## src/rtl/multicycle_control_unit_if.sv

```systemverilog
// Control-unit port bundle: instruction/bus inputs and datapath controls.
// The slave modport is the control unit; the master modport drives it.
interface multicycle_control_unit_if #(
   parameter int ALU_CTRL_W = 4
);
   logic [31:0]           instrCode;
   logic                  btaken;
   logic                  busReady;
   logic                  irWe;
   logic                  pcEn;
   logic                  pcSrcSel;
   logic                  regFileWe;
   logic                  aluSrcMuxSel;
   logic                  rfWdSrcMuxSel;
   logic [ALU_CTRL_W-1:0] aluControl;
   logic                  busReq;
   logic                  busWe;
   logic                  fault;
   logic                  illegalInstr;

   modport master (
      output instrCode, btaken, busReady,
      input  irWe, pcEn, pcSrcSel, regFileWe, aluSrcMuxSel,
      input  rfWdSrcMuxSel, aluControl, busReq, busWe,
      input  fault, illegalInstr
   );

   modport slave (
      input  instrCode, btaken, busReady,
      output irWe, pcEn, pcSrcSel, regFileWe, aluSrcMuxSel,
      output rfWdSrcMuxSel, aluControl, busReq, busWe,
      output fault, illegalInstr
   );
endinterface

```

## src/rtl/multicycle_control_unit.sv

```systemverilog
// Multi-cycle RV32I control FSM (R/I/load/store/branch) with fault reporting.
// Optional bus wait timeout enabled by defining MCU_BUS_TIMEOUT_EN.
module multicycle_control_unit #(
   parameter int ALU_CTRL_W  = 4,
   parameter int MEM_TIMEOUT = 15
) (
   input logic clk,
   input logic reset,
   multicycle_control_unit_if.slave bus
);

   typedef enum logic [3:0] {
      S_FETCH,
      S_DECODE,
      S_R_EXE,
      S_I_EXE,
      S_B_EXE,
      S_L_EXE,
      S_L_MEM,
      S_L_WB,
      S_S_EXE,
      S_S_MEM,
      S_FAULT
   } state_e;

   localparam logic [6:0] OP_R = 7'b0110011;
   localparam logic [6:0] OP_I = 7'b0010011;
   localparam logic [6:0] OP_L = 7'b0000011;
   localparam logic [6:0] OP_S = 7'b0100011;
   localparam logic [6:0] OP_B = 7'b1100011;

   state_e state_q, state_d;
   logic   illegal_q, illegal_d;

   logic [6:0] opcode;
   logic [2:0] funct3;
   logic [6:0] funct7;
   logic       r_ok;
   logic       unused_bits;

   assign opcode = bus.instrCode[6:0];
   assign funct3 = bus.instrCode[14:12];
   assign funct7 = bus.instrCode[31:25];
   assign unused_bits = ^{bus.instrCode[24:15],
                          bus.instrCode[11:7]};

   // sub and sra are the only alternate-funct7 R-type ops
   assign r_ok = (funct7 == 7'b0000000) ||
                 ((funct7 == 7'b0100000) &&
                  ((funct3 == 3'b000) ||
                   (funct3 == 3'b101)));

`ifdef MCU_BUS_TIMEOUT_EN
   localparam int CNT_W = $clog2(MEM_TIMEOUT + 1);
   localparam logic [CNT_W-1:0] CNT_MAX = CNT_W'(MEM_TIMEOUT);

   logic [CNT_W-1:0] cnt_q, cnt_d;

   always_ff @(posedge clk or negedge reset) begin
      if (!reset) begin
         cnt_q <= '0;
      end else begin
         cnt_q <= cnt_d;
      end
   end
`endif

   always_ff @(posedge clk or negedge reset) begin
      if (!reset) begin
         state_q   <= S_FETCH;
         illegal_q <= 1'b0;
      end else begin
         state_q   <= state_d;
         illegal_q <= illegal_d;
      end
   end

   always_comb begin
      state_d   = state_q;
      illegal_d = illegal_q;
`ifdef MCU_BUS_TIMEOUT_EN
      cnt_d     = cnt_q;
`endif
      unique case (state_q)
         S_FETCH: state_d = S_DECODE;
         S_DECODE: begin
            unique case (1'b1)
               (opcode == OP_R) && r_ok:  state_d = S_R_EXE;
               (opcode == OP_I):          state_d = S_I_EXE;
               (opcode == OP_L):          state_d = S_L_EXE;
               (opcode == OP_S):          state_d = S_S_EXE;
               (opcode == OP_B):          state_d = S_B_EXE;
               default: begin
                  state_d   = S_FAULT;
                  illegal_d = 1'b1;
               end
            endcase
         end
         S_R_EXE,
         S_I_EXE,
         S_B_EXE: state_d = S_FETCH;
         S_L_EXE: begin
            state_d = S_L_MEM;
`ifdef MCU_BUS_TIMEOUT_EN
            cnt_d   = '0;
`endif
         end
         S_L_MEM: begin
            if (bus.busReady) begin
               state_d = S_L_WB;
            end
`ifdef MCU_BUS_TIMEOUT_EN
            else if (cnt_q == CNT_MAX) begin
               state_d = S_FAULT;
            end else begin
               cnt_d = cnt_q + 1'b1;
            end
`endif
         end
         S_L_WB: state_d = S_FETCH;
         S_S_EXE: begin
            state_d = S_S_MEM;
`ifdef MCU_BUS_TIMEOUT_EN
            cnt_d   = '0;
`endif
         end
         S_S_MEM: begin
            if (bus.busReady) begin
               state_d = S_FETCH;
            end
`ifdef MCU_BUS_TIMEOUT_EN
            else if (cnt_q == CNT_MAX) begin
               state_d = S_FAULT;
            end else begin
               cnt_d = cnt_q + 1'b1;
            end
`endif
         end
         S_FAULT: state_d = S_FAULT;
         default: state_d = S_FETCH;
      endcase
   end

   logic [3:0]            alu4;
   logic [ALU_CTRL_W-1:0] alu_w;

   always_comb begin
      bus.irWe          = 1'b0;
      bus.pcEn          = 1'b0;
      bus.pcSrcSel      = 1'b0;
      bus.regFileWe     = 1'b0;
      bus.aluSrcMuxSel  = 1'b0;
      bus.rfWdSrcMuxSel = 1'b0;
      bus.busReq        = 1'b0;
      bus.busWe         = 1'b0;
      bus.fault         = 1'b0;
      bus.illegalInstr  = 1'b0;
      alu4              = 4'b0000;
      unique case (state_q)
         S_FETCH: bus.irWe = 1'b1;
         S_R_EXE: begin
            bus.regFileWe = 1'b1;
            bus.pcEn      = 1'b1;
            alu4          = {bus.instrCode[30], funct3};
         end
         S_I_EXE: begin
            bus.aluSrcMuxSel = 1'b1;
            bus.regFileWe    = 1'b1;
            bus.pcEn         = 1'b1;
            alu4 = {(funct3 == 3'b101) & bus.instrCode[30],
                    funct3};
         end
         S_B_EXE: begin
            bus.pcEn     = 1'b1;
            bus.pcSrcSel = bus.btaken;
            alu4         = 4'b1000;
         end
         S_L_EXE,
         S_S_EXE: bus.aluSrcMuxSel = 1'b1;
         S_L_MEM: begin
            bus.aluSrcMuxSel = 1'b1;
            bus.busReq       = 1'b1;
         end
         S_L_WB: begin
            bus.rfWdSrcMuxSel = 1'b1;
            bus.regFileWe     = 1'b1;
            bus.pcEn          = 1'b1;
         end
         S_S_MEM: begin
            bus.aluSrcMuxSel = 1'b1;
            bus.busReq       = 1'b1;
            bus.busWe        = 1'b1;
            bus.pcEn         = bus.busReady;
         end
         S_FAULT: begin
            bus.fault        = 1'b1;
            bus.illegalInstr = illegal_q;
         end
         default: ;
      endcase
   end

   always_comb begin
      alu_w      = '0;
      alu_w[3:0] = alu4;
   end

   assign bus.aluControl = alu_w;

endmodule

```

## src/flat_wrapper.sv

```systemverilog
// flat-port wrapper written by rule: the top's interface ports become plain ports
module multicycle_control_unit_flat 
#(
   parameter int ALU_CTRL_W  = 4,
   parameter int MEM_TIMEOUT = 15
)
  (clk, reset, bus_instrCode, bus_btaken, bus_busReady, bus_irWe, bus_pcEn, bus_pcSrcSel, bus_regFileWe, bus_aluSrcMuxSel, bus_rfWdSrcMuxSel, bus_aluControl, bus_busReq, bus_busWe, bus_fault, bus_illegalInstr);
  multicycle_control_unit_if #(.ALU_CTRL_W(ALU_CTRL_W)) bus_i ();
  input logic clk;
  input logic reset;
  input wire logic [$bits(bus_i.instrCode)-1:0] bus_instrCode;
  input wire logic [$bits(bus_i.btaken)-1:0] bus_btaken;
  input wire logic [$bits(bus_i.busReady)-1:0] bus_busReady;
  output wire logic [$bits(bus_i.irWe)-1:0] bus_irWe;
  output wire logic [$bits(bus_i.pcEn)-1:0] bus_pcEn;
  output wire logic [$bits(bus_i.pcSrcSel)-1:0] bus_pcSrcSel;
  output wire logic [$bits(bus_i.regFileWe)-1:0] bus_regFileWe;
  output wire logic [$bits(bus_i.aluSrcMuxSel)-1:0] bus_aluSrcMuxSel;
  output wire logic [$bits(bus_i.rfWdSrcMuxSel)-1:0] bus_rfWdSrcMuxSel;
  output wire logic [$bits(bus_i.aluControl)-1:0] bus_aluControl;
  output wire logic [$bits(bus_i.busReq)-1:0] bus_busReq;
  output wire logic [$bits(bus_i.busWe)-1:0] bus_busWe;
  output wire logic [$bits(bus_i.fault)-1:0] bus_fault;
  output wire logic [$bits(bus_i.illegalInstr)-1:0] bus_illegalInstr;
  assign bus_i.instrCode = bus_instrCode;
  assign bus_i.btaken = bus_btaken;
  assign bus_i.busReady = bus_busReady;
  assign bus_irWe = bus_i.irWe;
  assign bus_pcEn = bus_i.pcEn;
  assign bus_pcSrcSel = bus_i.pcSrcSel;
  assign bus_regFileWe = bus_i.regFileWe;
  assign bus_aluSrcMuxSel = bus_i.aluSrcMuxSel;
  assign bus_rfWdSrcMuxSel = bus_i.rfWdSrcMuxSel;
  assign bus_aluControl = bus_i.aluControl;
  assign bus_busReq = bus_i.busReq;
  assign bus_busWe = bus_i.busWe;
  assign bus_fault = bus_i.fault;
  assign bus_illegalInstr = bus_i.illegalInstr;
  multicycle_control_unit #(.ALU_CTRL_W(ALU_CTRL_W), .MEM_TIMEOUT(MEM_TIMEOUT)) u_core (.clk(clk), .reset(reset), .bus(bus_i));
endmodule
```

## config.mk

```make
export PLATFORM = asap7
export DESIGN_NAME = multicycle_control_unit_flat
export DESIGN_NICKNAME = d
export VERILOG_FILES = /design/src/rtl/multicycle_control_unit_if.sv /design/src/rtl/multicycle_control_unit.sv /design/src/flat_wrapper.sv
export SDC_FILE = /design/constraint.sdc
export NUM_CORES = 1
export LEC_CHECK = 0
export BUFFER_PORTS_ARGS = -buffer_cell BUFx4_ASAP7_75t_R
export CORE_MARGIN = 2
export CORE_UTILIZATION = 42
export CORNER = WC
export CTS_CLUSTER_DIAMETER = 8
export DETAILED_ROUTE_END_ITERATION = 8
export GPL_TIMING_DRIVEN = 0
export PLACE_DENSITY = 0.81
export RECOVER_POWER = 100
export SLEW_MARGIN = 20
export SYNTH_ARGS = -nofsm -noshare
export SYNTH_HDL_FRONTEND = slang
export SYNTH_SLANG_ARGS = --single-unit
```

## constraint.sdc

```tcl
# times in ps, capacitances in fF
create_clock -name clk -period 480 [get_ports clk]
set_clock_uncertainty 10 [all_clocks]
set_input_delay 0 -clock clk [delete_from_list [all_inputs] [get_ports clk]]
set_output_delay 0 -clock clk [all_outputs]
set_load 2 [all_outputs]
```

==> out/metrics.cfg, run 1 <==
[run_status]
status=complete, no violations

[clock_network]
cts_tree=done
clock_latency_ps=52
cts_root_buf=BUFx2
clock_path_buffers=2
postCtsSetupRepairBufs=0
cts_max_level=1
cts_buffers=3
clock_sinks=5
cts.clk_slew.worst_paths_ps=18

[cells_and_area]
nFillCells=129
fin_util_pct=71.3
seqCellArea_um2=1.90
antennaDiodeCount=0
final_layout_size_suffix_gt1_share_pct=53.1
area_growth_pct=57.3
fin_nets=165
multi_input_area_um2=6.01

[global_routing]
grt_pass1_vias=869
grt_max_degree=11
gr-usage-all-layers_pct=3.95
grt_pass1_wl_um=385
grt_overflow=0

[worst_setup_path]
start_kind=flip-flop
path_max_fanout=7
end_kind=output port
critPathKind=flip-flop to output port
cp_data_required_time_ps=470
cp_data_arrival_time_ps=443

[sta]
fmax_mhz=2210
layout_min_cycle_time_ps=453
drv_slew=0
rsz0062_at_grt=no
finalSetupTns_ps=0
slew_headroom_pct=66.7
finalSetupViolCount=0
tightest_slew_ps=107
hold_viol=0
fin_crit_sh_pct=94.5

[logic_synthesis]
synth_warnings=1
syn_area_um2=8.78
synth_seq_cells=5
syn_avg_cell_area_um2=0.106
synth.distinct_cells=20
syn_inst=83
yosysSeqAreaShare_pct=21.6

[pwr]
power.leakage_nw=189
max-vdd-ir-drop_mv=3.15
cellPowerDensity_mw_per_mm2=7070

[placed_design]
io_buffers=34
place_hpwl_um=216
routabilityCongestion=0.495

[detailed_routing]
viasPerCell=5.79
drt_iter0_drc=13
remaining_drc_errors=0
drt-total-wl_um=239
ant_nets=0
wl_m4_um=34
drtPass1Iterations=2
m3_length_um=109
wl_m2_um=82
vias=926
wire_per_inst_um=1.49

[die]
fp-row-count=16
dieArea_um2=73.5
start_util_pct=45.3
ios=50
core_area_um2=19.4
die_x_um=8.57
die_h_um=8.57

[min_path]
hold_path.class=input port to async pin

[run]
maxCapViolCount=0

-- worst paths after layout --
kind                                   start                 to  slack (ps)  depth (start not counted)
max reg2reg                u_core.state_q[0]  u_core.state_q[3]          50                          5
min                                    reset  u_core.state_q[3]           9                          4
min in group clk            bus_instrCode[4]  u_core.state_q[2]          14                          4
min reg2reg                 u_core.illegal_q   u_core.illegal_q          90                          2
max                        u_core.state_q[0]   bus_aluSrcMuxSel          27                          6
max in group asynchronous              reset  u_core.state_q[0]         435                          4
-- what timing repair did --
| action | 4_1_cts | 5_1_grt |
|---|---|---|
| resized for setup | 0 | 0 |
| hold buffers | 3 | 0 |
| hold endpoints to repair | 5 | 0 |
-- registers in the layout, summed over array words and instances, names as in the netlist --
name / cells
u_core.illegal_q: 1
u_core.state_q: 4
-- stage by stage --
stage / hold WS, ps / power, mW / setup WS [ps] / instance area [um2] / cells
after global placement: -7.98 / 0.0891 / 59.4 / 13.4 / 153
after global routing: 8.06 / 0.102 / 14.0 / 13.8 / 160
final: 9.24 / 0.0977 / 26.5 / 13.8 / 160
after floorplan: -38.2 / 0.0666 / 82.6 / 8.95 / 87
after detailed placement: -7.71 / 0.0894 / 57.5 / 13.4 / 153
after CTS: 8.11 / 0.100 / 28.1 / 13.9 / 160
-- critical path: stages (launching register included) --
cell	delay, ps
DFFASRHQNx1	118
INVx1	68
AND2x2	58
OA21x2	39
AND2x2	32
AO21x1	33
BUFx4	41
-- power by group --
group | switching [mW] | internal [mW] | total, mW | leakage [nW]
clock | 0.00372 | 0.00648 | 0.0102 | 3.77
sequential | 0.00325 | 0.0129 | 0.0161 | 11.9
combinational | 0.0309 | 0.0403 | 0.0713 | 174
total | 0.0378 | 0.0597 | 0.0977 | 189
-- routing by layer --
metal / part of all wire [%] / vias to the layer above / track usage (%)
M1: - / 376 / -
M2: 34 / 478 / 7.08
M3: 46 / 59 / 7.44
M4: 14 / 13 / 2.97
M5: 5.4 / 0 / 1.91
M6: 0 / 0 / 0
M7: 0 / - / 0
-- synthesized netlist by cell type (all sizes together) --
cell | n | area share (%)
OR2 | 2 | 3.0
AO33 | 2 | 3.3
INV | 11 | 5.5
AOI22 | 1 | 1.7
BUF | 4 | 3.3
AND4 | 5 | 5.8
OAI21 | 2 | 2.7
OR4 | 1 | 1.2
OA21 | 5 | 5.8
NAND2 | 2 | 2.0
AND2 | 13 | 13
AO21 | 11 | 11
NOR2 | 4 | 4.0
DFFASRHQN | 5 | 22
TIEHI | 1 | 0.50
OR5 | 3 | 4.0
XOR2 | 1 | 1.8
AND3 | 8 | 8.0
OR3 | 2 | 2.0
-- cells in the final DEF, fill, tap and decap left out --
cell,instances
AND2x2,13
AND3x1,8
AND4x1,5
AO21x1,11
AO33x2,2
AOI22x1,1
BUFx2,11
BUFx4,34
DFFASRHQNx1,5
INVx1,11
NAND2x1,2
NOR2x1,4
OA21x2,5
OAI21x1,2
OR2x2,1
OR2x4,1
OR3x1,2
OR4x1,1
OR5x1,3
TIEHIx1,5
XOR2x2,1
-- logic make-up after synthesis --
family          share of synthesized area, %
compound gates                          24.4
xor+xnor                                1.83
buf+inv                                 8.80
flops                                   21.6
other cells                            0.498
simple gates                            42.9
-- final cells by class --
type	count	share of cell area [%]
tie	5	1.58
sequential	5	13.7
clock buffer	4	2.11
inverter	11	3.48
multi-input combinational	62	43.5
timing repair buffer	37	26.7
tap	32	6.76
buffer	4	2.11
Power figures use the tool's default switching activity.
==> run 2: changes to the inputs <==
- CORE_UTILIZATION: 42 -> 45
- PLACE_DENSITY: 0.81 -> 0.85
- RECOVER_POWER: 100 -> default
- clock period: 480 -> 555 ps (I/O delays scaled with it)
==> run 2 against run 1 <==
Against the previous run: via count down 1.4%; largest cell class unchanged; setup slack better by 74 ps; critical path depth unchanged.
==> out/metrics.cfg, run 2 (synthesis gave the netlist of run 1 again) <==
[pwr]
swShare_pct=38.9  ; +0.18 points
power.total_uw=86.4  ; -12%
max-vdd-ir-drop_mv=2.41  ; -24%
power.leakage_nw=190  ; +0.60%
combPwrFrac_pct=73.1  ; about the same
p_sw_uw=33.6  ; -11%
cellPowerDensity_mw_per_mm2=6260  ; -12%
internal-power_uw=52.6  ; -12%
seqPwrFrac_pct=16.2  ; -0.3 points
pwr-share-clk_pct=10.6  ; +0.2 points

[global_routing]
grt_pass1_wl_um=399  ; +3.6%
grt_overflow=0  ; unchanged
grt_max_degree=11  ; unchanged
grt_pass1_vias=883  ; +1.6%
gr-usage-all-layers_pct=4.45  ; +0.51 points

[worst_setup_path]
reg2reg_from=u_core.state_q[0]
path_max_fanout=7  ; unchanged
crit_buf_inv=2  ; unchanged
cp_data_arrival_time_ps=444  ; about the same
end_kind=output port
cpMostUsedCell=AND2x2
start_kind=flip-flop
critPathSlowestCell=DFFASRHQNx1
critical_path.max_stage_delay_ps=118  ; about the same
critPathKind=flip-flop to output port
reg2regPathDepth=5  ; unchanged
cp_num_cells=6  ; unchanged
r2r_slack_ps=125  ; +75 ps
cp_data_required_time_ps=545  ; +75 ps
timing.critical_path.cells=INVx1 > AND2x2 > OA21x2 > AND2x2 > AO21x1 > BUFx4
crit_family=flip-flops
worstReg2RegEnd=u_core.state_q[3]

[die]
die_x_um=8.42  ; -1.8%
die_h_um=8.42  ; -1.8%
dieArea_um2=70.8  ; -3.6%
ios=50  ; unchanged
start_util_pct=50.2  ; +4.8 points
fp-row-count=15  ; -1
core_area_um2=17.5  ; -9.6%

[sta]
drv_slew=0  ; unchanged
worst_hold_slack_ps=7.14  ; -2.10 ps
fin_crit_sh_pct=81.8
hold_viol=0  ; unchanged
layout_min_cycle_time_ps=454
slew_headroom_pct=66.5  ; -0.20 points
fmax_mhz=2200
finalSetupViolCount=0  ; unchanged
rsz0062_at_grt=no
tightest_slew_ps=107  ; +0.637 ps
finalSetupTns_ps=0  ; unchanged

[cells_and_area]
layout.cells.most_common=BUFx4
layout_common_cells=34 x BUFx4, 13 x AND2x2, 11 x BUFx2, 11 x INVx1, 11 x AO21x1
fin_nets=165  ; unchanged
reg_top3=u_core.state_q x4, u_core.illegal_q x1
antennaDiodeCount=0  ; unchanged
largest_reg_flops=4  ; unchanged
fin_util_pct=78.9  ; +7.6 points
top_register=u_core.state_q
area_growth_pct=57.3  ; unchanged
final_layout_size_suffix_gt1_share_pct=53.1  ; unchanged

[placed_design]
io_buffers=34  ; unchanged
routabilityCongestion=0.515  ; +4.1%
place_hpwl_um=224  ; +3.8%

[detailed_routing]
drt_iter0_drc=22  ; +9
remaining_drc_errors=0  ; unchanged
ant_nets=0  ; unchanged
m3_length_um=115  ; +5.5%
wl_m2_um=76  ; -7.3%
drt-total-wl_um=248  ; +3.8%
wl_m4_um=35  ; +2.9%
viasPerCell=5.78  ; -0.16%
dr.max_layer_used=M5
vias=913  ; -1.4%
drtPass1Iterations=2  ; unchanged
wire_per_inst_um=1.57  ; +5.1%

[clock_network]
cts_tree=done
cts.clk_slew.worst_paths_ps=20  ; +2 ps
ctsResizeCount=0  ; unchanged
clock_latency_ps=53  ; +2 ps
clock_path_buffers=2  ; unchanged
cts_max_level=1  ; unchanged
cts_buffers=3  ; unchanged
cts_root_buf=BUFx2
clock_sinks=5  ; unchanged
postCtsSetupRepairBufs=0  ; unchanged

[run]
maxCapViolCount=0  ; unchanged

[min_path]
hold_path.class=input port to async pin

[run_status]
status=complete, no violations

## run 2: worst max path at each step
stage,to,start
after detailed placement,u_core.state_q[3],u_core.state_q[0]
after floorplan,u_core.state_q[3],u_core.state_q[0]
final,bus_aluSrcMuxSel,u_core.state_q[0]
after global placement,u_core.state_q[3],u_core.state_q[0]
after CTS,bus_aluSrcMuxSel,u_core.state_q[0]
after global routing,bus_aluSrcMuxSel,u_core.state_q[0]
## run 2: power by group through the flow
stage                     Sequential [mW]  Combinational [mW]  Clock, mW
after detailed placement           0.0141              0.0633          0
after CTS                          0.0140              0.0638    0.00915
after global placement             0.0141              0.0629          0
final                              0.0140              0.0632    0.00919
after floorplan                    0.0136              0.0440          0
after global routing               0.0142              0.0663    0.00972
## run 2: layout make-up
type | count | area (um2)
clock buffers | 4 | 0.292
flip-flops and latches | 5 | 1.90
plain buffers | 4 | 0.292
fillers | 108 | 3.69
repair buffers | 37 | 3.69
tie cells | 5 | 0.219
well taps | 30 | 0.875
multi-input cells | 62 | 6.07
inverters | 11 | 0.481
## run 2: repair_timing
action / in CTS / in global routing
hold endpoints to repair: 5 / 0
setup endpoints to repair: 0 / 0
hold buffers: 3 / 0
## run 2: metrics by stage
stage | setup WS (ps) | instance area [um2] | instances
2_1_floorplan | 158 | 8.95 | 87
3_3_place_gp | 134 | 13.3 | 151
3_5_place_dp | 130 | 13.3 | 151
4_1_cts | 101 | 13.8 | 158
5_1_grt | 84.7 | 13.8 | 158
6_report | 101 | 13.8 | 158
## run 2: worst min-delay path, cell delays in order
cell   delay (ps)
BUFx2          19
BUFx2          23
BUFx4          30
BUFx2          35
## run 2: per-layer routing
layer | vias up | GRT usage [%]
M5 | 0 | 2.33
M7 | - | 0
M2 | 454 | 7.64
M3 | 65 | 9.22
M1 | 376 | -
M6 | 0 | 0
M4 | 18 | 2.60
==> run 3: changes to the inputs <==
- ABC_AREA: default -> 1
- CORE_UTILIZATION: 45 -> 44
- PLACE_DENSITY: 0.85 -> 0.8
- clock period: 555 -> 430 ps (I/O delays scaled with it)
==> run 3 against run 2 <==
Against the previous run: critical path depth unchanged; die area increased by 11%; critical endpoint unchanged; cell area increased by 15%.
==> out/metrics.cfg, run 3 <==
[run_status]
status=complete, no violations

[sta]
fin_crit_sh_pct=96.7
final.setup.worst_slack_ps=14.3  ; -86.7 ps
layout_min_cycle_time_ps=416
slew_headroom_pct=66.2  ; -0.26 points
fmax_mhz=2410
hold_viol=0  ; unchanged
rsz0062_at_grt=no
finalSetupViolCount=0  ; unchanged
tightest_slew_ps=108  ; +0.840 ps
finalSetupTns_ps=0  ; unchanged
drv_slew=0  ; unchanged

[cells_and_area]
largest_reg_flops=4  ; unchanged
antennaDiodeCount=0  ; unchanged
layout.cells.most_common=BUFx4
reg_top3=u_core.state_q x4, u_core.illegal_q x1
fin_area_um2=15.8  ; +15%
fin_nets=176  ; +6.7%
top_register=u_core.state_q
area_growth_pct=51.2
fin_cells=173  ; +9.5%
layout_common_cells=34 x BUFx4, 13 x NOR2x1, 11 x BUFx2, 10 x NAND2x1, 9 x INVx1
final_layout_size_suffix_gt1_share_pct=50.4  ; -2.8 points

[detailed_routing]
drt_iter0_drc=0  ; -100%
drtPass1Iterations=1  ; -1
wire_per_inst_um=1.49  ; -5.0%
viasPerCell=5.44  ; -5.9%
drt-total-wl_um=258  ; +4.0%
vias=941  ; +3.1%
remaining_drc_errors=0  ; unchanged
ant_nets=0  ; unchanged

[clock_network]
clock_path_buffers=2  ; unchanged
clock_latency_ps=54  ; about the same
cts_root_buf=BUFx2
cts_max_level=1  ; unchanged
cts_buffers=3  ; unchanged
cts.clk_slew.worst_paths_ps=21  ; about the same
clock_sinks=5  ; unchanged
cts_tree=done

[logic_synthesis]
yosysSeqAreaShare_pct=18.1  ; -3.5 points
synth_area_leaders=DFFASRHQNx1 18%, NOR2x1 11%, NAND2x1 8.3%, NAND2x2 7.0%, AND2x2 6.7%
yosysTopAreaCellShare_pct=18.1  ; -3.5 points
synth_comb_area_leader=simple AND/OR/NAND/NOR gates
synth.distinct_cells=28  ; +40%
yosysTopAreaCell=DFFASRHQNx1
synth_adder_area_share_pct=0  ; unchanged
synth_warnings=1  ; unchanged
async_reset_ff_share_pct=100  ; unchanged
yosysMostFrequentCell=NOR2x1
synth-main-ff-cell=DFFASRHQNx1
yosys.area_share.simple_pct=51.7  ; +8.9 points
synth_compound_area_share_pct=17.7  ; -6.8 points
synth_seq_cells=5  ; unchanged
synth_xor_area_share_pct=0  ; -1.8 points
syn_area_um2=10.5  ; +19%
syn_avg_cell_area_um2=0.115  ; +8.9%
syn_inst=91  ; +9.6%
yosys-top-cells-count=13 x NOR2x1, 10 x NAND2x1, 9 x INVx1

[placed_design]
routabilityCongestion=0.491  ; -4.6%
io_buffers=34  ; unchanged
place_area_um2=15.1  ; +14%
numPlacedInstances=163  ; +7.9%
dp_slack_ps=67.7  ; -62.6 ps
place_hpwl_um=225  ; +0.58%

[global_routing]
grt_pass1_vias=915  ; +3.6%
grt_overflow=0  ; unchanged
grt_pass1_wl_um=405  ; +1.5%
grt_max_degree=7  ; -4
gr-usage-all-layers_pct=4.01  ; -0.44 points

[worst_setup_path]
start_kind=flip-flop
reg2regPathDepth=5  ; unchanged
reg2reg_from=u_core.state_q[1]
r2r_slack_ps=64  ; -61 ps
cp_data_arrival_time_ps=406  ; -38 ps
end_kind=output port
cp_data_required_time_ps=420  ; -125 ps
worstReg2RegEnd=u_core.state_q[2]
critPathKind=flip-flop to output port
path_max_fanout=5  ; -2

[pwr]
seqPwrFrac_pct=16.0  ; -0.2 points
power.total_uw=125  ; +44%
swShare_pct=46.7  ; +7.8 points
combPwrFrac_pct=74.6  ; +1.5 points
p_sw_uw=58.2  ; +73%
max-vdd-ir-drop_mv=3.27  ; +36%
pwr-share-clk_pct=9.4  ; -1.2 points
power.leakage_nw=207  ; +8.7%
internal-power_uw=66.3  ; +26%
cellPowerDensity_mw_per_mm2=7870  ; +26%

[min_path]
hold_path.class=input port to async pin

[die]
fp-row-count=17  ; +2
core_area_um2=22.1  ; +26%
ios=50  ; unchanged
die_h_um=8.88  ; +5.5%
dieArea_um2=78.9  ; +11%
die_x_um=8.88  ; +5.5%
start_util_pct=47.5  ; -2.6 points

[run]
maxCapViolCount=0  ; unchanged

==> run 3: worst max-delay path by stage <==
stage	startpoint	slack [ps]	end	cells after the start
2_1_floorplan	u_core.state_q[1]	91	u_core.state_q[2]	5
3_3_place_gp	u_core.state_q[1]	72	u_core.state_q[2]	5
3_5_place_dp	u_core.state_q[1]	68	u_core.state_q[2]	5
4_1_cts	u_core.state_q[1]	13	bus_aluSrcMuxSel	6
5_1_grt	u_core.state_q[1]	0.4	bus_aluSrcMuxSel	6
6_report	u_core.state_q[1]	14	bus_aluSrcMuxSel	6
==> run 3: per-stage QoR <==
step / hold WS [ps] / util, %
after floorplan: -38.2 / -
after global placement: -7.91 / 68.5
after detailed placement: -7.75 / 68.5
after CTS: 4.37 / 71.8
after global routing: 4.29 / 71.8
final: 6.07 / 71.8
==> run 3: what timing repair did <==
action                                 in CTS  in global routing
setup endpoints to repair                   0                  0
hold buffers                                6                  0
endpoints found under the hold margin       9                  0
setup buffers                               0                  0
resized for setup                           0                  0
==> run 3: logic make-up after synthesis <==
kind of cell	Yosys count
AOI/OAI and AO/OA	15
buffers and inverters	17
DFF	5
other	1
and+or+nand+nor	53
==> run 3: per-layer routing <==
metal / GRT usage, % / routed length, um / up-vias
M7: 0 / 0 / -
M1: - / - / 381
M5: 2.42 / 22 / 0
M2: 6.53 / 85 / 473
M3: 8.38 / 121 / 61
M6: 0 / 0 / 0
M4: 2.29 / 28 / 26
==> run 3: cell type report <==
class                      instances  area (um2)
tie                                5       0.219
buffer                             3       0.481
fill                             127        6.21
sequential                         5        1.90
clock buffer                       4       0.292
multi-input combinational         68        7.28
timing repair buffer              40        3.91
inverter                          14       0.787
tap                               34       0.991
==> run 3: power by group through the flow <==
stage,sequential [mW],clock (mW),combinational [mW]
2_1_floorplan,0.0196,0,0.0667
5_1_grt,0.0203,0.0126,0.0970
6_report,0.0200,0.0118,0.0930
4_1_cts,0.0200,0.0118,0.0937
3_5_place_dp,0.0202,0,0.0928
3_3_place_gp,0.0200,0,0.0920
==> run 3: worst max-delay path: stages, from the launching register on <==
cell and delay (ps):
DFFASRHQNx1 126, INVx3 37, NAND2x2 33, NOR2x2 26, AO21x2 43, OR3x1 44
BUFx4 43
